==> src/rtl/out_ctrl_pkg.sv <==
// Shared definitions for the output controller: state encoding, default widths
// and the tile column limit.
package out_ctrl_pkg;

  localparam int DATA_W_DEF = 32;
  localparam int ADDR_W_DEF = 16;
  localparam int MAX_COLS   = 8;

  typedef enum logic [1:0] {
    IDLE  = 2'd0,
    RUN   = 2'd1,
    DRAIN = 2'd2
  } state_t;

endpackage

==> src/rtl/out_addr_gen.sv <==
// Row-major address walker for one result tile.
// Addresses advance by adding the row pitch; there is no per-element multiply.
module out_addr_gen
  import out_ctrl_pkg::*;
#(
  parameter int ADDR_W = ADDR_W_DEF
) (
  input  logic              clk,
  input  logic              rst,
  input  logic              load,
  input  logic              step,
  input  logic [7:0]        sub_m,
  input  logic [7:0]        sub_p,
  input  logic [ADDR_W-1:0] row_base,
  input  logic [ADDR_W-1:0] col_base,
  input  logic [ADDR_W-1:0] scale_P,
  output logic [ADDR_W-1:0] addr,
  output logic              tile_last
);

  logic [7:0]        r_reg, c_reg, last_row_reg, last_col_reg;
  logic [ADDR_W-1:0] row_start_reg, col_base_reg, pitch_reg;
  logic [ADDR_W-1:0] row_start_init;

  // The first row start costs one product per tile; every later row is a single add.
  assign row_start_init = row_base * scale_P;

  always_ff @(posedge clk) begin
    if (rst) begin
      r_reg         <= '0;
      c_reg         <= '0;
      last_row_reg  <= '0;
      last_col_reg  <= '0;
      row_start_reg <= '0;
      col_base_reg  <= '0;
      pitch_reg     <= '0;
    end else if (load) begin
      r_reg         <= '0;
      c_reg         <= '0;
      last_row_reg  <= sub_m - 8'd1;
      last_col_reg  <= sub_p - 8'd1;
      row_start_reg <= row_start_init;
      col_base_reg  <= col_base;
      pitch_reg     <= scale_P;
    end else if (step) begin
      if (c_reg == last_col_reg) begin
        c_reg         <= '0;
        r_reg         <= r_reg + 8'd1;
        row_start_reg <= row_start_reg + pitch_reg;
      end else begin
        c_reg <= c_reg + 8'd1;
      end
    end
  end

  assign addr      = row_start_reg + col_base_reg + ADDR_W'(c_reg);
  assign tile_last = (r_reg == last_row_reg) && (c_reg == last_col_reg);

endmodule

==> src/rtl/out_ctrl.sv <==
// Result write-back controller: takes element beats from the aligner, optionally
// accumulates them with the stored value, and writes them to the result RAM.
module out_ctrl
  import out_ctrl_pkg::*;
#(
  parameter int DATA_W = DATA_W_DEF,
  parameter int ADDR_W = ADDR_W_DEF
) (
  input  logic              clk,
  input  logic              rst,
  input  logic              start,
  input  logic [7:0]        sub_scale_M,
  input  logic [7:0]        sub_scale_P,
  input  logic [ADDR_W-1:0] row_base,
  input  logic [ADDR_W-1:0] col_base,
  input  logic [ADDR_W-1:0] scale_P,
  input  logic              accumulate,
  output logic              out_ctrl_ready,
  input  logic              valid,
  input  logic [DATA_W-1:0] data,
  output logic              ram_re,
  output logic [ADDR_W-1:0] ram_raddr,
  input  logic [DATA_W-1:0] ram_rdata,
  output logic              ram_we,
  output logic [ADDR_W-1:0] ram_waddr,
  output logic [DATA_W-1:0] ram_wdata,
  output logic              busy,
  output logic              done,
  output logic              overflow
);

  state_t            state_reg, state_next;
  logic [15:0]       total_reg, total_in;
  logic [16:0]       acc_cnt_reg, wr_cnt_reg;
  logic              accum_reg;
  logic [7:0]        p_eff;
  logic              start_go, load, accept, drop, last_write, tile_last;
  logic [ADDR_W-1:0] gen_addr;

  logic              p1_valid_reg, p1_acc_reg;
  logic [ADDR_W-1:0] p1_addr_reg;
  logic              old_we_reg;
  logic [ADDR_W-1:0] old_addr_reg;
  logic [DATA_W-1:0] old_data_reg;

  logic              hist_we   [2];
  logic [ADDR_W-1:0] hist_addr [2];
  logic [DATA_W-1:0] hist_data [2];
  logic [1:0]        hit;
  logic [DATA_W-1:0] rd_val, sum;

  assign p_eff    = (sub_scale_P > 8'(MAX_COLS)) ? 8'(MAX_COLS) : sub_scale_P;
  assign total_in = 16'(sub_scale_M) * 16'(p_eff);
  assign start_go = !rst && start && (state_reg == IDLE);
  assign load     = start_go && (total_in != 16'd0);
  assign accept   = !rst && valid && (state_reg == RUN) && (acc_cnt_reg < {1'b0, total_reg});
  assign drop     = !rst && valid && !accept;
  assign last_write = ram_we && ((wr_cnt_reg + 17'd1) == {1'b0, total_reg});

  // The read must issue in the same cycle as the beat, so these three are combinational.
  assign out_ctrl_ready = !rst && (state_reg == RUN) &&
                          ((acc_cnt_reg + 17'(valid)) < {1'b0, total_reg});
  assign ram_re    = accept && accum_reg;
  assign ram_raddr = rst ? '0 : gen_addr;

  out_addr_gen #(
    .ADDR_W(ADDR_W)
  ) u_addr_gen (
    .clk       (clk),
    .rst       (rst),
    .load      (load),
    .step      (accept),
    .sub_m     (sub_scale_M),
    .sub_p     (p_eff),
    .row_base  (row_base),
    .col_base  (col_base),
    .scale_P   (scale_P),
    .addr      (gen_addr),
    .tile_last (tile_last)
  );

  // Slot 0 is the write landing now, slot 1 the one from last cycle; neither
  // is visible in the read data returned for the beat in stage 1.
  assign hist_we[0]   = ram_we;
  assign hist_addr[0] = ram_waddr;
  assign hist_data[0] = ram_wdata;
  assign hist_we[1]   = old_we_reg;
  assign hist_addr[1] = old_addr_reg;
  assign hist_data[1] = old_data_reg;

  generate
    for (genvar gi = 0; gi < 2; gi++) begin : g_fwd
      assign hit[gi] = hist_we[gi] && (hist_addr[gi] == p1_addr_reg);
    end
  endgenerate

  always_comb begin
    rd_val = ram_rdata;
    if (hit[1]) rd_val = hist_data[1];
    if (hit[0]) rd_val = hist_data[0];
  end

  assign sum = data + (p1_acc_reg ? rd_val : '0);

  always_comb begin
    state_next = state_reg;
    case (state_reg)
      IDLE:    if (load) state_next = RUN;
      RUN:     if (accept && tile_last) state_next = DRAIN;
      DRAIN:   if (last_write) state_next = IDLE;
      default: state_next = IDLE;
    endcase
  end

  always_ff @(posedge clk) begin
    if (rst) begin
      state_reg    <= IDLE;
      busy         <= 1'b0;
      done         <= 1'b0;
      overflow     <= 1'b0;
      total_reg    <= '0;
      acc_cnt_reg  <= '0;
      wr_cnt_reg   <= '0;
      accum_reg    <= 1'b0;
      p1_valid_reg <= 1'b0;
      p1_acc_reg   <= 1'b0;
      p1_addr_reg  <= '0;
      ram_we       <= 1'b0;
      ram_waddr    <= '0;
      ram_wdata    <= '0;
      old_we_reg   <= 1'b0;
      old_addr_reg <= '0;
      old_data_reg <= '0;
    end else begin
      state_reg <= state_next;
      busy      <= (state_next != IDLE);
      done      <= (start_go && (total_in == 16'd0)) || ((state_reg == DRAIN) && last_write);
      overflow  <= overflow | drop;
      if (load) begin
        total_reg   <= total_in;
        acc_cnt_reg <= '0;
        wr_cnt_reg  <= '0;
        accum_reg   <= accumulate;
      end else begin
        if (accept) acc_cnt_reg <= acc_cnt_reg + 17'd1;
        if (ram_we) wr_cnt_reg <= wr_cnt_reg + 17'd1;
      end
      p1_valid_reg <= accept;
      p1_acc_reg   <= accum_reg;
      p1_addr_reg  <= gen_addr;
      ram_we       <= p1_valid_reg;
      if (p1_valid_reg) begin
        ram_waddr <= p1_addr_reg;
        ram_wdata <= sum;
      end
      old_we_reg   <= ram_we;
      old_addr_reg <= ram_waddr;
      old_data_reg <= ram_wdata;
    end
  end

endmodule

==> config.mk <==
export PLATFORM = ihp-sg13g2
export DESIGN_NAME = out_ctrl
export DESIGN_NICKNAME = d
export VERILOG_FILES = /design/src/rtl/out_ctrl_pkg.sv /design/src/rtl/out_addr_gen.sv /design/src/rtl/out_ctrl.sv
export SDC_FILE = /design/constraint.sdc
export NUM_CORES = 1
export LEC_CHECK = 0
export ABC_AREA = 1
export BUFFER_PORTS_ARGS = -buffer_cell sg13g2_buf_2
export CORE_AREA = 18 18 255 258
export DETAILED_ROUTE_END_ITERATION = 8
export DIE_AREA = 0 0 273 276
export GPL_ROUTABILITY_DRIVEN = 0
export MAX_ROUTING_LAYER = Metal4
export PLACE_DENSITY = 0.87
export SLEW_MARGIN = 20
export SYNTH_ARGS = -nofsm -noshare
export SYNTH_HDL_FRONTEND = slang
export SYNTH_SLANG_ARGS = --single-unit
==> constraint.sdc <==
create_clock -name clk -period 5.7 [get_ports clk]
set_input_delay 0.57 -clock clk [delete_from_list [all_inputs] [get_ports clk]]
set_output_delay 0.57 -clock clk [all_outputs]
set_load 0.005 [all_outputs]
== Yosys cells after proc, flatten, opt, wreduce, memory -nomap -nowiden ==
Index checks and enable logic that the tools add are counted.
Operators by class
  mux-type cells: 13
  order comparisons: 3
  shift operators: 0
  equal/unequal tests: 7
  add/sub/neg operators: 11
  reduce and logical (&&, ||, !) cells: 29
  multipliers: 2
  bitwise gates (word level): 1
  divide/modulo/power cells: 0
Operator list (number)
  $mux 32: 3
  $mux 16: 4
  $add 17x1->17 const B: 2
  $lt 17x16->1: 2
  $add 16x16->16: 2
  $add 32x32->32: 1
  $eq 16x16->1: 2
  $add 17x1->17: 1
  $eq 17x16->1: 1
  $logic_and 1x1->1: 17
  $add 16x8->16: 1
  $add 8x1->8 const B: 2
  $eq 8x8->1: 2
  $logic_not 16->1: 1
  $mul 16x16->16: 1
  $mul 8x8->16: 1
  $mux 8: 2
  $reduce_bool 16->1: 1
  $sub 8x1->8 const B: 2
  $gt 8x4->1 const B: 1
  $mux 2: 3
  $pmux 2 s3: 1
  $reduce_bool 2->1: 3
  $reduce_and 2->1: 2
  7 further kinds: 8
Word-level totals
  RAM bits: 0
  bits in latches: 0
  output and inout bits: 70
  ROM bits: 0
  bits in registers: 252
  bits of input ports: 133
  memories: 0

== Longest topological paths before layout ==
Gate-level depths: netlist of run 1.
  depth in word-level cells: 8
  mapped depth: 47
  gate-level depth less buffers: 46

== Hierarchy ==
Synthesis of run 1 repeated with hierarchy kept, for this count alone.
Second synthesis, totals
  cell total of the unflattened synthesis: 2986
  area total of the unflattened synthesis: 37385.7 um^2
By module, submodules not included
  out_ctrl: sequential area each 8181.1 um^2, area an instance 19174.9 um^2, times used 1, cells each 1387
  out_addr_gen: sequential area each 3919.1 um^2, area an instance 18210.9 um^2, times used 1, cells each 1599

== Worst setup path after synthesis of run 1 ==
OpenSTA, ideal clock, no wires.
  kind: input to register
  start: input scale_P[3]
  end: register u_addr_gen.row_start_reg[15]
  data arrival time: 3149 ps
  stages: 31
  slack: 2429 ps
  path buffers: 3
  cell sequence: buf_4 nand2_2 xnor2_1 or2_1 nand3_1 buf_4 nand3_1 buf_4 xor2_1 xnor2_1 xor2_1 xnor2_1 xor2_1 xor2_1 a21oi_2 nand2b_1 nand2_2 a21oi_2 nand2_2 and2_2 nand2_2 nand3_1 nand2_2 inv_2 a21o_2 a21oi_2 nor2b_2 nor2_2 xnor2_1 nand2_2 a21oi_2
On the way
  longest elaborated chain between the ends: 2
Ends and longest elaborated chain
  start: declaration: line out_ctrl.sv:16  | input logic [ADDR_W-1:0] scale_P,
  $mul 16x16->16: line out_addr_gen.sv:26  | assign row_start_init = row_base * scale_P;
  $mux 16: line out_addr_gen.sv:37  | end else if (load) begin
  end signal: assignment: line out_addr_gen.sv:42  | row_start_reg <= row_start_init;
  end signal: assignment: line out_addr_gen.sv:49  | row_start_reg <= row_start_reg + pitch_reg;
  end: declaration: line out_addr_gen.sv:22  | logic [ADDR_W-1:0] row_start_reg, col_base_reg, pitch_reg;
No other way between the ends.
A chain may end at the register's enable or synchronous reset.

== Worst setup path in the final report of run 1 ==
  start: input sub_scale_P[6]
  end: register u_addr_gen.col_base_reg[8]
On the way
  longest elaborated chain between the ends: 5
Ends and longest elaborated chain
  start: declaration: line out_ctrl.sv:13  | input logic [7:0] sub_scale_P,
  $gt 8x4->1: line out_ctrl.sv:52  | assign p_eff = (sub_scale_P > 8'(MAX_COLS)) ? 8'(MAX_COLS) : sub_scale_P;
  $mux 8 *: line out_ctrl.sv:52
  $mul 8x8->16 *: line out_ctrl.sv:53  | assign total_in = 16'(sub_scale_M) * 16'(p_eff);
  $reduce_bool 16->1 *: line out_ctrl.sv:55  | assign load = start_go && (total_in != 16'd0);
  $logic_and 1x1->1 *: line out_ctrl.sv:55
  end signal: assignment: line out_addr_gen.sv:43  | col_base_reg <= col_base;
  end: declaration: line out_addr_gen.sv:22
Mark *: on every way between the ends. The rest lies on a longest branch, timed or not.

==> out/qor.txt, run 1 <==
status - finished, final reports clean
Die Area - 75350 µm²
number of endpoints failing setup at the final stage - 0
clock share of power - 25.9%
worst reg2reg setup slack - 2180 ps
family of cells with the greatest summed delay on the critical path - simple AND/OR/NAND/NOR gates
vias in the first global route - 17950
final setup slack of the worst path - 1568 ps
count of max-cap constraint violations - 0
post-synthesis cell type count - 42
sequential area share after synthesis - 33.13%
final routed wire length divided by cell count - 22.59 µm
hold-critical path depth - 2
clock buffers created by TritonCTS - 40
Max IR drop VDD - 4.509 mV
Layout Utilization - 71.08%
maximum clock skew at final layout - 12.55 ps
pin count of the biggest net entering global routing - 9
total power - 5.688 mW
clock latency on the worst-skew pair - 300 ps
post-DP HPWL - 60350 µm
synthesis-to-layout area growth - 11.48%
ratio of cells with drive above 1 in the final layout - 11.70%
post-placement setup slack - 1300 ps
critical path type - in2reg
worst reg2reg path startpoint - p1_addr_reg[14]
number of routed nets with antenna violations - 0
Worst setup endpoint - u_addr_gen.col_base_reg[8]
clock tree from TritonCTS - built
slew at the pin with the worst max-slew slack - 390.2 ps
cell type with the largest total area after synthesis - sg13g2_dfrbpq_1
number of DRC violations after detailed-routing iteration 0 - 1143
number of rows created at floorplan - 63
slowest cell on the critical path - sg13g2_nand2_1
pins over their fanout limit - 0
Bufs on Longest Clock Path - 3
diodes inserted - 0
ys flop type - sg13g2_dfrbpq_1
cell area after technology mapping - 35930 µm²
wire length of the first global-routing pass - 115000 µm
CTS root buf - sg13g2_buf_8
worst path bufs/invs - 8
Total Routed Length - 73150 µm
ratio of final minimum period to clock period - 72.48%
clock tree sinks - 243
Sum Neg Setup Slack - 0 ps
total DRC errors in the routed layout - 0
unrepaired setup endpoints after global routing - false
worst path arrival time - 4290 ps
Max Fclk - 242.0 MHz
Crit Path Max Fanout - 8
final max-slew violation count - 0
number of inserted filler cells in the final layout - 2680
maximum single-stage delay on the critical path - 300 ps
dominant cells by area after synthesis - sg13g2_dfrbpq_1 33%, sg13g2_nand2_1 8.7%, sg13g2_xnor2_1 8.4%
number of register bits inferred by synthesis - 243
width of the chip - 273 µm
initial core utilization - 63.76%
worst-case reg-to-reg path depth - 35
kind of start point of the critical path - input port
total count of hold-check failures in the final report - 0
Mapped Avg Cell Area - 12.83 µm²
Via Count - 18405
share of the synthesized area in the top cell type - 33.13%
design internal power - 4.146 mW
buffers added on ports - 202
global router's overall resource usage - 17.07%
leakage power summed over all cells - 1247 nW
ratio of routed vias to standard cells - 5.684
Most common cell on crit path - sg13g2_buf_1
Critical Path RT - 5860 ps
cells after synthesis - 2801
P per Cell Area - 142.0 nW/µm²
Yosys warning count - 1
logic depth of the worst setup path including buffers - 28
I/O pin total - 203
net switching component of the power - 1.541 mW
first element of the critical path - sub_scale_P[6]
H-tree depth - 3
minimum period implied by the final worst setup slack - 4132 ps
post-CTS sizing - 0
number of iterations in the first detailed-routing pass - 7
final net count - 3371
share of total power in combinational logic - 30.2%
sum of overflow across all layers after global routing - 0
hold buffer count at cts - 0
Worst R2R End - ram_wdata[31]
vertical die dimension - 276 µm
clock-pin slew reported for the worst setup and hold paths after clock tree synthesis - 20 ps
sequential fraction of design power - 43.9%
initial antenna violation count - 0
Net Sw Frac - 27.09%
total core area - 56350 µm²
type of the worst min-delay path - reg2reg
headroom to the max-slew limit - 84.44%
buffer count from post-CTS setup fixing - 0
inserted tap cell count - 0
kind of end point of the critical path - register
==> how the worst min path moves through the flow <==
stage,start,endpoint,slack (ps)
after floorplan,accum_reg,p1_acc_reg,260
after global placement,accum_reg,p1_acc_reg,280
after detailed placement,accum_reg,p1_acc_reg,280
after CTS,accum_reg,p1_acc_reg,290
after global routing,ram_wdata[7],old_data_reg[7],310
final,accum_reg,p1_acc_reg,290
==> kinds of logic after synthesis <==
logic type | count (synthesis) | synth area share [%]
compound gates | 457 | 12.19
simple gates | 1160 | 26.42
xor+xnor | 381 | 15.39
mux | 29 | 1.510
buf+inv | 530 | 11.34
other cells | 1 | 0.02020
flops | 243 | 33.13
==> synthesized netlist by cell type (11+ instances only) <==
master / count
sg13g2_and2_1: 22
sg13g2_nor2b_2: 11
sg13g2_o21ai_1: 171
sg13g2_nor2_2: 17
sg13g2_buf_2: 36
sg13g2_dfrbpq_1: 243
sg13g2_inv_1: 361
sg13g2_nand2_2: 51
sg13g2_xnor2_1: 209
sg13g2_nor3_1: 48
sg13g2_nor2b_1: 65
sg13g2_buf_4: 15
sg13g2_nor2_1: 347
sg13g2_mux2_1: 20
sg13g2_nand2_1: 430
sg13g2_nand2b_1: 56
sg13g2_a21o_1: 13
sg13g2_buf_1: 69
sg13g2_buf_8: 23
sg13g2_nor4_1: 14
sg13g2_a22oi_1: 52
sg13g2_xor2_1: 172
sg13g2_a21oi_1: 204
sg13g2_nand3_1: 57
==> routing by layer <==
metal,track usage [%],up-vias,wire [µm]
Metal1,-,9548,-
Metal2,31.51,8115,37960
Metal3,18.39,742,30170
Metal4,0.9954,0,5012
Metal5,-,-,0
==> cell type report <==
cell class / instances / area (µm²) / share of cell area, %
clock buffer: 42 / 1709 / 4.267
inverter: 380 / 2168 / 5.413
multi-input combinational: 2027 / 19940 / 49.79
sequential: 243 / 11900 / 29.72
tie: 243 / 1764 / 4.403
timing repair buffer: 303 / 2566 / 6.405
==> metrics by stage <==
stage,instances,cell area [µm²],hold WS [ps]
floorplan,3043,37690,258.7
global placement,3196,38350,280.1
detailed placement,3196,38350,282.9
CTS,3238,40050,291.1
global route,3238,40050,313.4
finish,3238,40050,289.6
==> power by group through the flow <==
| stage | clock [mW] | combinational, mW | sequential [mW] |
|---|---|---|---|
| after floorplan | 0 | 1.41 | 2.48 |
| after CTS | 1.48 | 1.70 | 2.50 |
| after global placement | 0 | 1.63 | 2.51 |
| final | 1.47 | 1.72 | 2.50 |
| after detailed placement | 0 | 1.69 | 2.51 |
| after global routing | 1.55 | 1.88 | 2.50 |
==> cells in the final DEF (no fill, tap or decap), types with 65 or more instances in the layout <==
cell type,netlist,routed
sg13g2_xnor2_1,209,209
sg13g2_nor2b_1,65,65
sg13g2_xor2_1,172,172
sg13g2_nor2_1,347,347
sg13g2_inv_1,361,361
sg13g2_buf_2,36,202
sg13g2_a21oi_1,204,204
sg13g2_nand2_1,430,430
sg13g2_buf_1,69,101
sg13g2_dfrbpq_1,243,243
sg13g2_tiehi,1,243
sg13g2_o21ai_1,171,171
==> worst min-delay path, stage by stage (launching register included) <==
cell	delay, ps
sg13g2_dfrbpq_1	160
sg13g2_inv_1	40
sg13g2_nor2_1	50
Note: power is estimated with default switching activity, not from simulation.
==> run 2: changes to the inputs <==
Settings changed: CORE_AREA 18 18 255 258 to 18 18 262 265, DIE_AREA 0 0 273 276 to 0 0 280 283, PLACE_DENSITY 0.87 to 0.82.
Clock period 5.7 ns to 4.31 ns, I/O delays scaled along.
==> run 2 against run 1 <==
Final cell count barely moved. Hold slack gained 4.8 ps. Sequential power increased by 32%. Die area increased by 5.2%. Sequential share of layout area hardly changed. Combinational power up 34%. Non-clock buffer count increased by 1. Clock skew fell by 2.7 ps. Critical path depth rose by 6. Clock power rose by 31%. Highest routed layer unchanged.
==> out/qor.txt, run 2 (synthesis gave the netlist of run 1 again) <==
vias in the first global route - 17862 (was 17950)
Final Instance Count excl. Fillers - 3239 (was 3238)
clock-pin slew reported for the worst setup and hold paths after clock tree synthesis - 20 ps (about the same)
maximum clock skew at final layout - 9.846 ps (was 12.55 ps)
clock tree from TritonCTS - built (unchanged)
area of all placed cells without fillers - 40060 µm² (was 40050 µm²)
kind of end point of the critical path - register (unchanged)
total DRC errors in the routed layout - 0 (unchanged)
CTS root buf - sg13g2_buf_8 (unchanged)
buffers added on ports - 202 (unchanged)
headroom to the max-slew limit - 83.80% (was 84.44%)
ratio of cells with drive above 1 in the final layout - 11.73% (was 11.70%)
clock tree sinks - 243 (unchanged)
pin count of the biggest net entering global routing - 9 (unchanged)
Crit Path Max Fanout - 8 (unchanged)
placed cells - 3197 (was 3196)
diodes inserted - 0 (unchanged)
Max IR drop VDD - 4.721 mV (was 4.509 mV)
Bufs on Longest Clock Path - 3 (unchanged)
critical path type - reg2reg (was in2reg)
H-tree depth - 3 (unchanged)
area of the multi-input gates - 19940 µm² (unchanged)
slew at the pin with the worst max-slew slack - 406.1 ps (was 390.2 ps)
leakage power summed over all cells - 1445 nW (was 1247 nW)
width of the chip - 280 µm (was 273 µm)
wire length of the first global-routing pass - 113900 µm (was 115000 µm)
kind of start point of the critical path - register (was input port)
pins over their fanout limit - 0 (unchanged)
number of DRC violations after detailed-routing iteration 0 - 1163 (was 1143)
type of the worst min-delay path - reg2reg (unchanged)
hold buffer count at cts - 0 (unchanged)
sum of overflow across all layers after global routing - 0 (unchanged)
inserted tap cell count - 0 (unchanged)
total core area - 59790 µm² (was 56350 µm²)
number of inserted filler cells in the final layout - 3064 (was 2680)
final routed wire length divided by cell count - 22.39 µm (was 22.59 µm)
Layout Utilization - 67.00% (was 71.08%)
Metal3 routed WL - 30370 µm (was 30170 µm)
worst hold slack - 294.4 ps (was 289.6 ps)
Die Area - 79240 µm² (was 75350 µm²)
post-placement setup slack - 403.5 ps (was 1300 ps)
Metal4 wirelength from detailed routing - 3918 µm (was 5012 µm)
Most common cell on crit path - sg13g2_nand2_2 (was sg13g2_buf_1)
synthesis-to-layout area growth - 11.51% (was 11.48%)
count of max-cap constraint violations - 0 (unchanged)
Sum Neg Setup Slack - 0 ps (unchanged)
most frequent cells in the layout - 430 x sg13g2_nand2_1, 361 x sg13g2_inv_1, 347 x sg13g2_nor2_1 (unchanged)
I/O pin total - 203 (unchanged)
commonest non-fill, non-tap cell in the layout - sg13g2_nand2_1 (unchanged)
ratio of final minimum period to clock period - 84.69%
initial core utilization - 60.09% (was 63.76%)
storage element area - 11900 µm² (unchanged)
Max Fclk - 274.0 MHz
clock latency on the worst-skew pair - 290 ps (was 300 ps)
initial antenna violation count - 0 (unchanged)
buffer count from post-CTS setup fixing - 0 (unchanged)
number of routed nets with antenna violations - 0 (unchanged)
clock buffers created by TritonCTS - 40 (unchanged)
Via Count - 18200 (was 18405)
post-CTS sizing - 0 (unchanged)
number of iterations in the first detailed-routing pass - 5 (was 7)
routed length on Metal2 - 38220 µm (was 37960 µm)
minimum period implied by the final worst setup slack - 3650 ps
Critical Path RT - 4470 ps (was 5860 ps)
final max-slew violation count - 0 (unchanged)
status - finished, final reports clean (unchanged)
unrepaired setup endpoints after global routing - false (unchanged)
global router's overall resource usage - 16.18% (was 17.07%)
number of rows created at floorplan - 65 (was 63)
total power - 7.530 mW (was 5.688 mW)
total count of hold-check failures in the final report - 0 (unchanged)
slowest cell on the critical path - sg13g2_nor2_1 (was sg13g2_nand2_1)
post-DP HPWL - 60150 µm (was 60350 µm)
maximum single-stage delay on the critical path - 290 ps (was 300 ps)
cell area after placement - 38350 µm² (about the same)
vertical die dimension - 283 µm (was 276 µm)
worst path arrival time - 3810 ps (was 4290 ps)
final setup slack of the worst path - 659.9 ps (was 1568 ps)
Total Routed Length - 72510 µm (was 73150 µm)
final net count - 3372 (was 3371)
ratio of routed vias to standard cells - 5.619 (was 5.684)
number of endpoints failing setup at the final stage - 0 (unchanged)
P per Cell Area - 188.0 nW/µm² (was 142.0 nW/µm²)
-- run 2: power by group --
| part | internal [mW] | total, mW | switching (mW) |
|---|---|---|---|
| sequential | 3.23 | 3.30 | 0.0765 |
| combinational | 0.995 | 2.30 | 1.30 |
| clock | 1.26 | 1.93 | 0.666 |
-- run 2: layer usage --
metal | GRT usage (%) | up-vias | part of all wire (%)
Metal1 | - | 9545 | -
Metal2 | 30.22 | 8033 | 53
Metal3 | 17.56 | 622 | 42
Metal4 | 0.4180 | 0 | 5.4
Metal5 | - | - | 0
-- run 2: path summary, 6_finish.rpt --
check                           depth (start not counted)  slack, ps         endpoint             from
worst max-delay path                                   34        660    ram_wdata[30]   p1_addr_reg[9]
worst min-delay path                                    1        290  acc_cnt_reg[14]  acc_cnt_reg[14]
worst min register to register                          1        290  acc_cnt_reg[14]  acc_cnt_reg[14]
worst max register to register                         34        660    ram_wdata[30]   p1_addr_reg[9]
-- run 2: cell type report --
type,count,share of cell area [%]
inverters,380,5.412
multi-input cells,2027,49.78
tie cells,243,4.402
repair buffers,304,6.426
flip-flops and latches,243,29.71
clock buffers,42,4.266
-- run 2: worst max-delay path: cells and delay by family, from the launching register on --
kind                   cells  cell delay, ps
flip-flops                 1             200
buffers and inverters      4             730
AND/OR/NAND/NOR           25            2080
XOR/XNOR                   2             280
AO/OA/AOI/OAI              3             240
==> run 3: changes to the inputs <==
Clock period 4.31 ns to 3.6 ns, I/O delays scaled along.
==> run 3 against run 2 <==
Global-route usage about the same. Die area unchanged. Critical path depth decreased by 7. Register-to-register slack got worse by 390 ps. Critical path type is now reg2out. Critical endpoint is now ram_raddr[15].
==> out/qor.txt, run 3 (synthesis gave the netlist of run 1 again) <==
final max-slew violation count - 0 (unchanged)
number of endpoints failing setup at the final stage - 0 (unchanged)
Layout Utilization - 67.53% (was 67.00%)
commonest non-fill, non-tap cell in the layout - sg13g2_nand2_1 (unchanged)
total count of hold-check failures in the final report - 0 (unchanged)
number of rows created at floorplan - 65 (unchanged)
final setup slack of the worst path - 221.7 ps (was 659.9 ps)
area of all placed cells without fillers - 40380 µm² (was 40060 µm²)
pin count of the biggest net entering global routing - 9 (unchanged)
CTS root buf - sg13g2_buf_8 (unchanged)
total DRC errors in the routed layout - 0 (unchanged)
Net Sw Frac - 26.97% (was 27.15%)
design internal power - 6.576 mW (was 5.484 mW)
synthesis-to-layout area growth - 12.39% (was 11.51%)
Max Fclk - 296.0 MHz
width of the chip - 280 µm (unchanged)
pins over their fanout limit - 0 (unchanged)
worst path arrival time - 3020 ps (was 3810 ps)
net switching component of the power - 2.429 mW (was 2.045 mW)
maximum clock skew at final layout - 7.063 ps (was 9.846 ps)
kind of end point of the critical path - primary output (was register)
clock latency on the worst-skew pair - 290 ps (about the same)
ratio of routed vias to standard cells - 5.630 (was 5.619)
headroom to the max-slew limit - 84.63% (was 83.80%)
Max IR drop VDD - 8.701 mV (was 4.721 mV)
ratio of cells with drive above 1 in the final layout - 12.69% (was 11.73%)
Bufs on Longest Clock Path - 3 (unchanged)
slew at the pin with the worst max-slew slack - 385.4 ps (was 406.1 ps)
grt Metal2 use - 30.03% (was 30.22%)
kind of start point of the critical path - register (unchanged)
clock-pin slew reported for the worst setup and hold paths after clock tree synthesis - 30 ps (was 20 ps)
inserted tap cell count - 0 (unchanged)
storage element area - 11910 µm² (was 11900 µm²)
most frequent cells in the layout - 421 x sg13g2_nand2_1, 361 x sg13g2_inv_1, 344 x sg13g2_nor2_1 (was 430 x sg13g2_nand2_1, 361 x sg13g2_inv_1, 347 x sg13g2_nor2_1)
Total Routed Length - 72870 µm (was 72510 µm)
Via Count - 18371 (was 18200)
final net count - 3396 (was 3372)
leakage power summed over all cells - 1428 nW (was 1445 nW)
vias in the first global route - 17825 (was 17862)
share of total power in combinational logic - 30.3% (was 30.5%)
clock tree sinks - 243 (unchanged)
Metal3 track demand over resource - 17.64% (was 17.56%)
critical path type - reg2out (was reg2reg)
ratio of final minimum period to clock period - 93.84%
area of the multi-input gates - 20000 µm² (was 19940 µm²)
minimum period implied by the final worst setup slack - 3378 ps
global router's overall resource usage - 16.16% (was 16.18%)
I/O pin total - 203 (unchanged)
initial core utilization - 60.09% (unchanged)
wire length of the first global-routing pass - 113500 µm (was 113900 µm)
most heavily used metal layer in global routing - Metal2 (unchanged)
post-DP HPWL - 59960 µm (was 60150 µm)
Critical Path RT - 3240 ps (was 4470 ps)
vertical die dimension - 283 µm (unchanged)
clock buffers created by TritonCTS - 40 (unchanged)
clock share of power - 25.8% (was 25.6%)
H-tree depth - 3 (unchanged)
cell area after placement - 38510 µm² (was 38350 µm²)
final routed wire length divided by cell count - 22.33 µm (was 22.39 µm)
Die Area - 79240 µm² (unchanged)
Crit Path Max Fanout - 5 (was 8)
sum of overflow across all layers after global routing - 0 (unchanged)
number of iterations in the first detailed-routing pass - 5 (unchanged)
number of DRC violations after detailed-routing iteration 0 - 1164 (was 1163)
P per Cell Area - 223.0 nW/µm² (was 188.0 nW/µm²)
diodes inserted - 0 (unchanged)
clock tree from TritonCTS - built (unchanged)
sequential fraction of design power - 43.9% (was 43.8%)
Metal4 wirelength from detailed routing - 3770 µm (was 3918 µm)
status - finished, final reports clean (unchanged)
Metal4 Use GR - 0.4609% (was 0.4180%)
Sum Neg Setup Slack - 0 ps (unchanged)
type of the worst min-delay path - in2reg (was reg2reg)
total core area - 59790 µm² (unchanged)
number of inserted filler cells in the final layout - 3045 (was 3064)
Metal3 routed WL - 30150 µm (was 30370 µm)
buffers added on ports - 202 (unchanged)
count of max-cap constraint violations - 0 (unchanged)
routed length on Metal2 - 38950 µm (was 38220 µm)
worst hold slack - 240.0 ps (was 294.4 ps)
post-placement setup slack - 34.28 ps (was 403.5 ps)
initial antenna violation count - 0 (unchanged)
number of routed nets with antenna violations - 0 (unchanged)
## run 3: metrics by stage
| step | cells | total power [mW] |
|---|---|---|
| after CTS | 3253 | 8.997 |
| after floorplan | 3043 | 6.172 |
| after detailed placement | 3211 | 6.683 |
| final | 3263 | 9.006 |
| after global routing | 3263 | 9.418 |
| after global placement | 3211 | 6.572 |
## run 3: power groups by stage
stage | Sequential, mW | Combinational, mW | Clock, mW
2_1_floorplan | 3.93 | 2.24 | 0
3_3_place_gp | 3.97 | 2.60 | 0
3_5_place_dp | 3.98 | 2.70 | 0
4_1_cts | 3.95 | 2.71 | 2.33
5_1_grt | 3.96 | 3.02 | 2.44
6_report | 3.95 | 2.73 | 2.32
## run 3: area by class of cell
class | count | area share [%]
timing repair buffer | 328 | 7.014
inverter | 380 | 5.370
tie | 243 | 4.368
multi-input combinational | 2027 | 49.53
clock buffer | 42 | 4.233
sequential | 243 | 29.49
## run 3: worst max-delay path: stages (launching register included)
cell	delay, ps
sg13g2_dfrbpq_2	210
sg13g2_xor2_1	180
sg13g2_xor2_1	180
sg13g2_xor2_1	160
sg13g2_nand2_1	90
sg13g2_nand2_1	70
sg13g2_nand2_1	70
sg13g2_nand2_1	70
sg13g2_nand2_2	70
sg13g2_nand2_2	50
sg13g2_nand2_1	70
sg13g2_nand2_1	70
sg13g2_nand2_2	60
sg13g2_nand2_2	60
sg13g2_nand2_2	70
sg13g2_nand2_1	60
sg13g2_nand2_1	50
sg13g2_nand2_1	60
sg13g2_nand2_2	70
sg13g2_nor2_2	70
sg13g2_nand2_2	60
sg13g2_a21o_1	140
sg13g2_o21ai_1	140
sg13g2_nand2b_1	110
sg13g2_o21ai_1	160
sg13g2_o21ai_1	110
sg13g2_a21oi_2	120
sg13g2_buf_8	110
## run 3: worst paths after layout
path,slack (ps),endpoint,cells past startpoint,start
setup / recovery,220,ram_raddr[15],27,u_addr_gen.row_start_reg[2]
hold reg to reg,280,p1_acc_reg,2,accum_reg
setup reg to reg,270,ram_wdata[31],41,p1_addr_reg[1]
hold / removal,240,u_addr_gen.col_base_reg[7],3,col_base[7]
## run 3: repair_timing
action / CTS / global route
hold buffers: 0 / 0
resized for setup: 0 / 24
setup buffers: 0 / 10
setup endpoints to repair: 0 / 8
## run 3: metal layers
layer	vias to the layer above	share of wire, %
Metal1	9604	-
Metal5	-	0
Metal2	8178	53
Metal3	589	41
Metal4	0	5.2
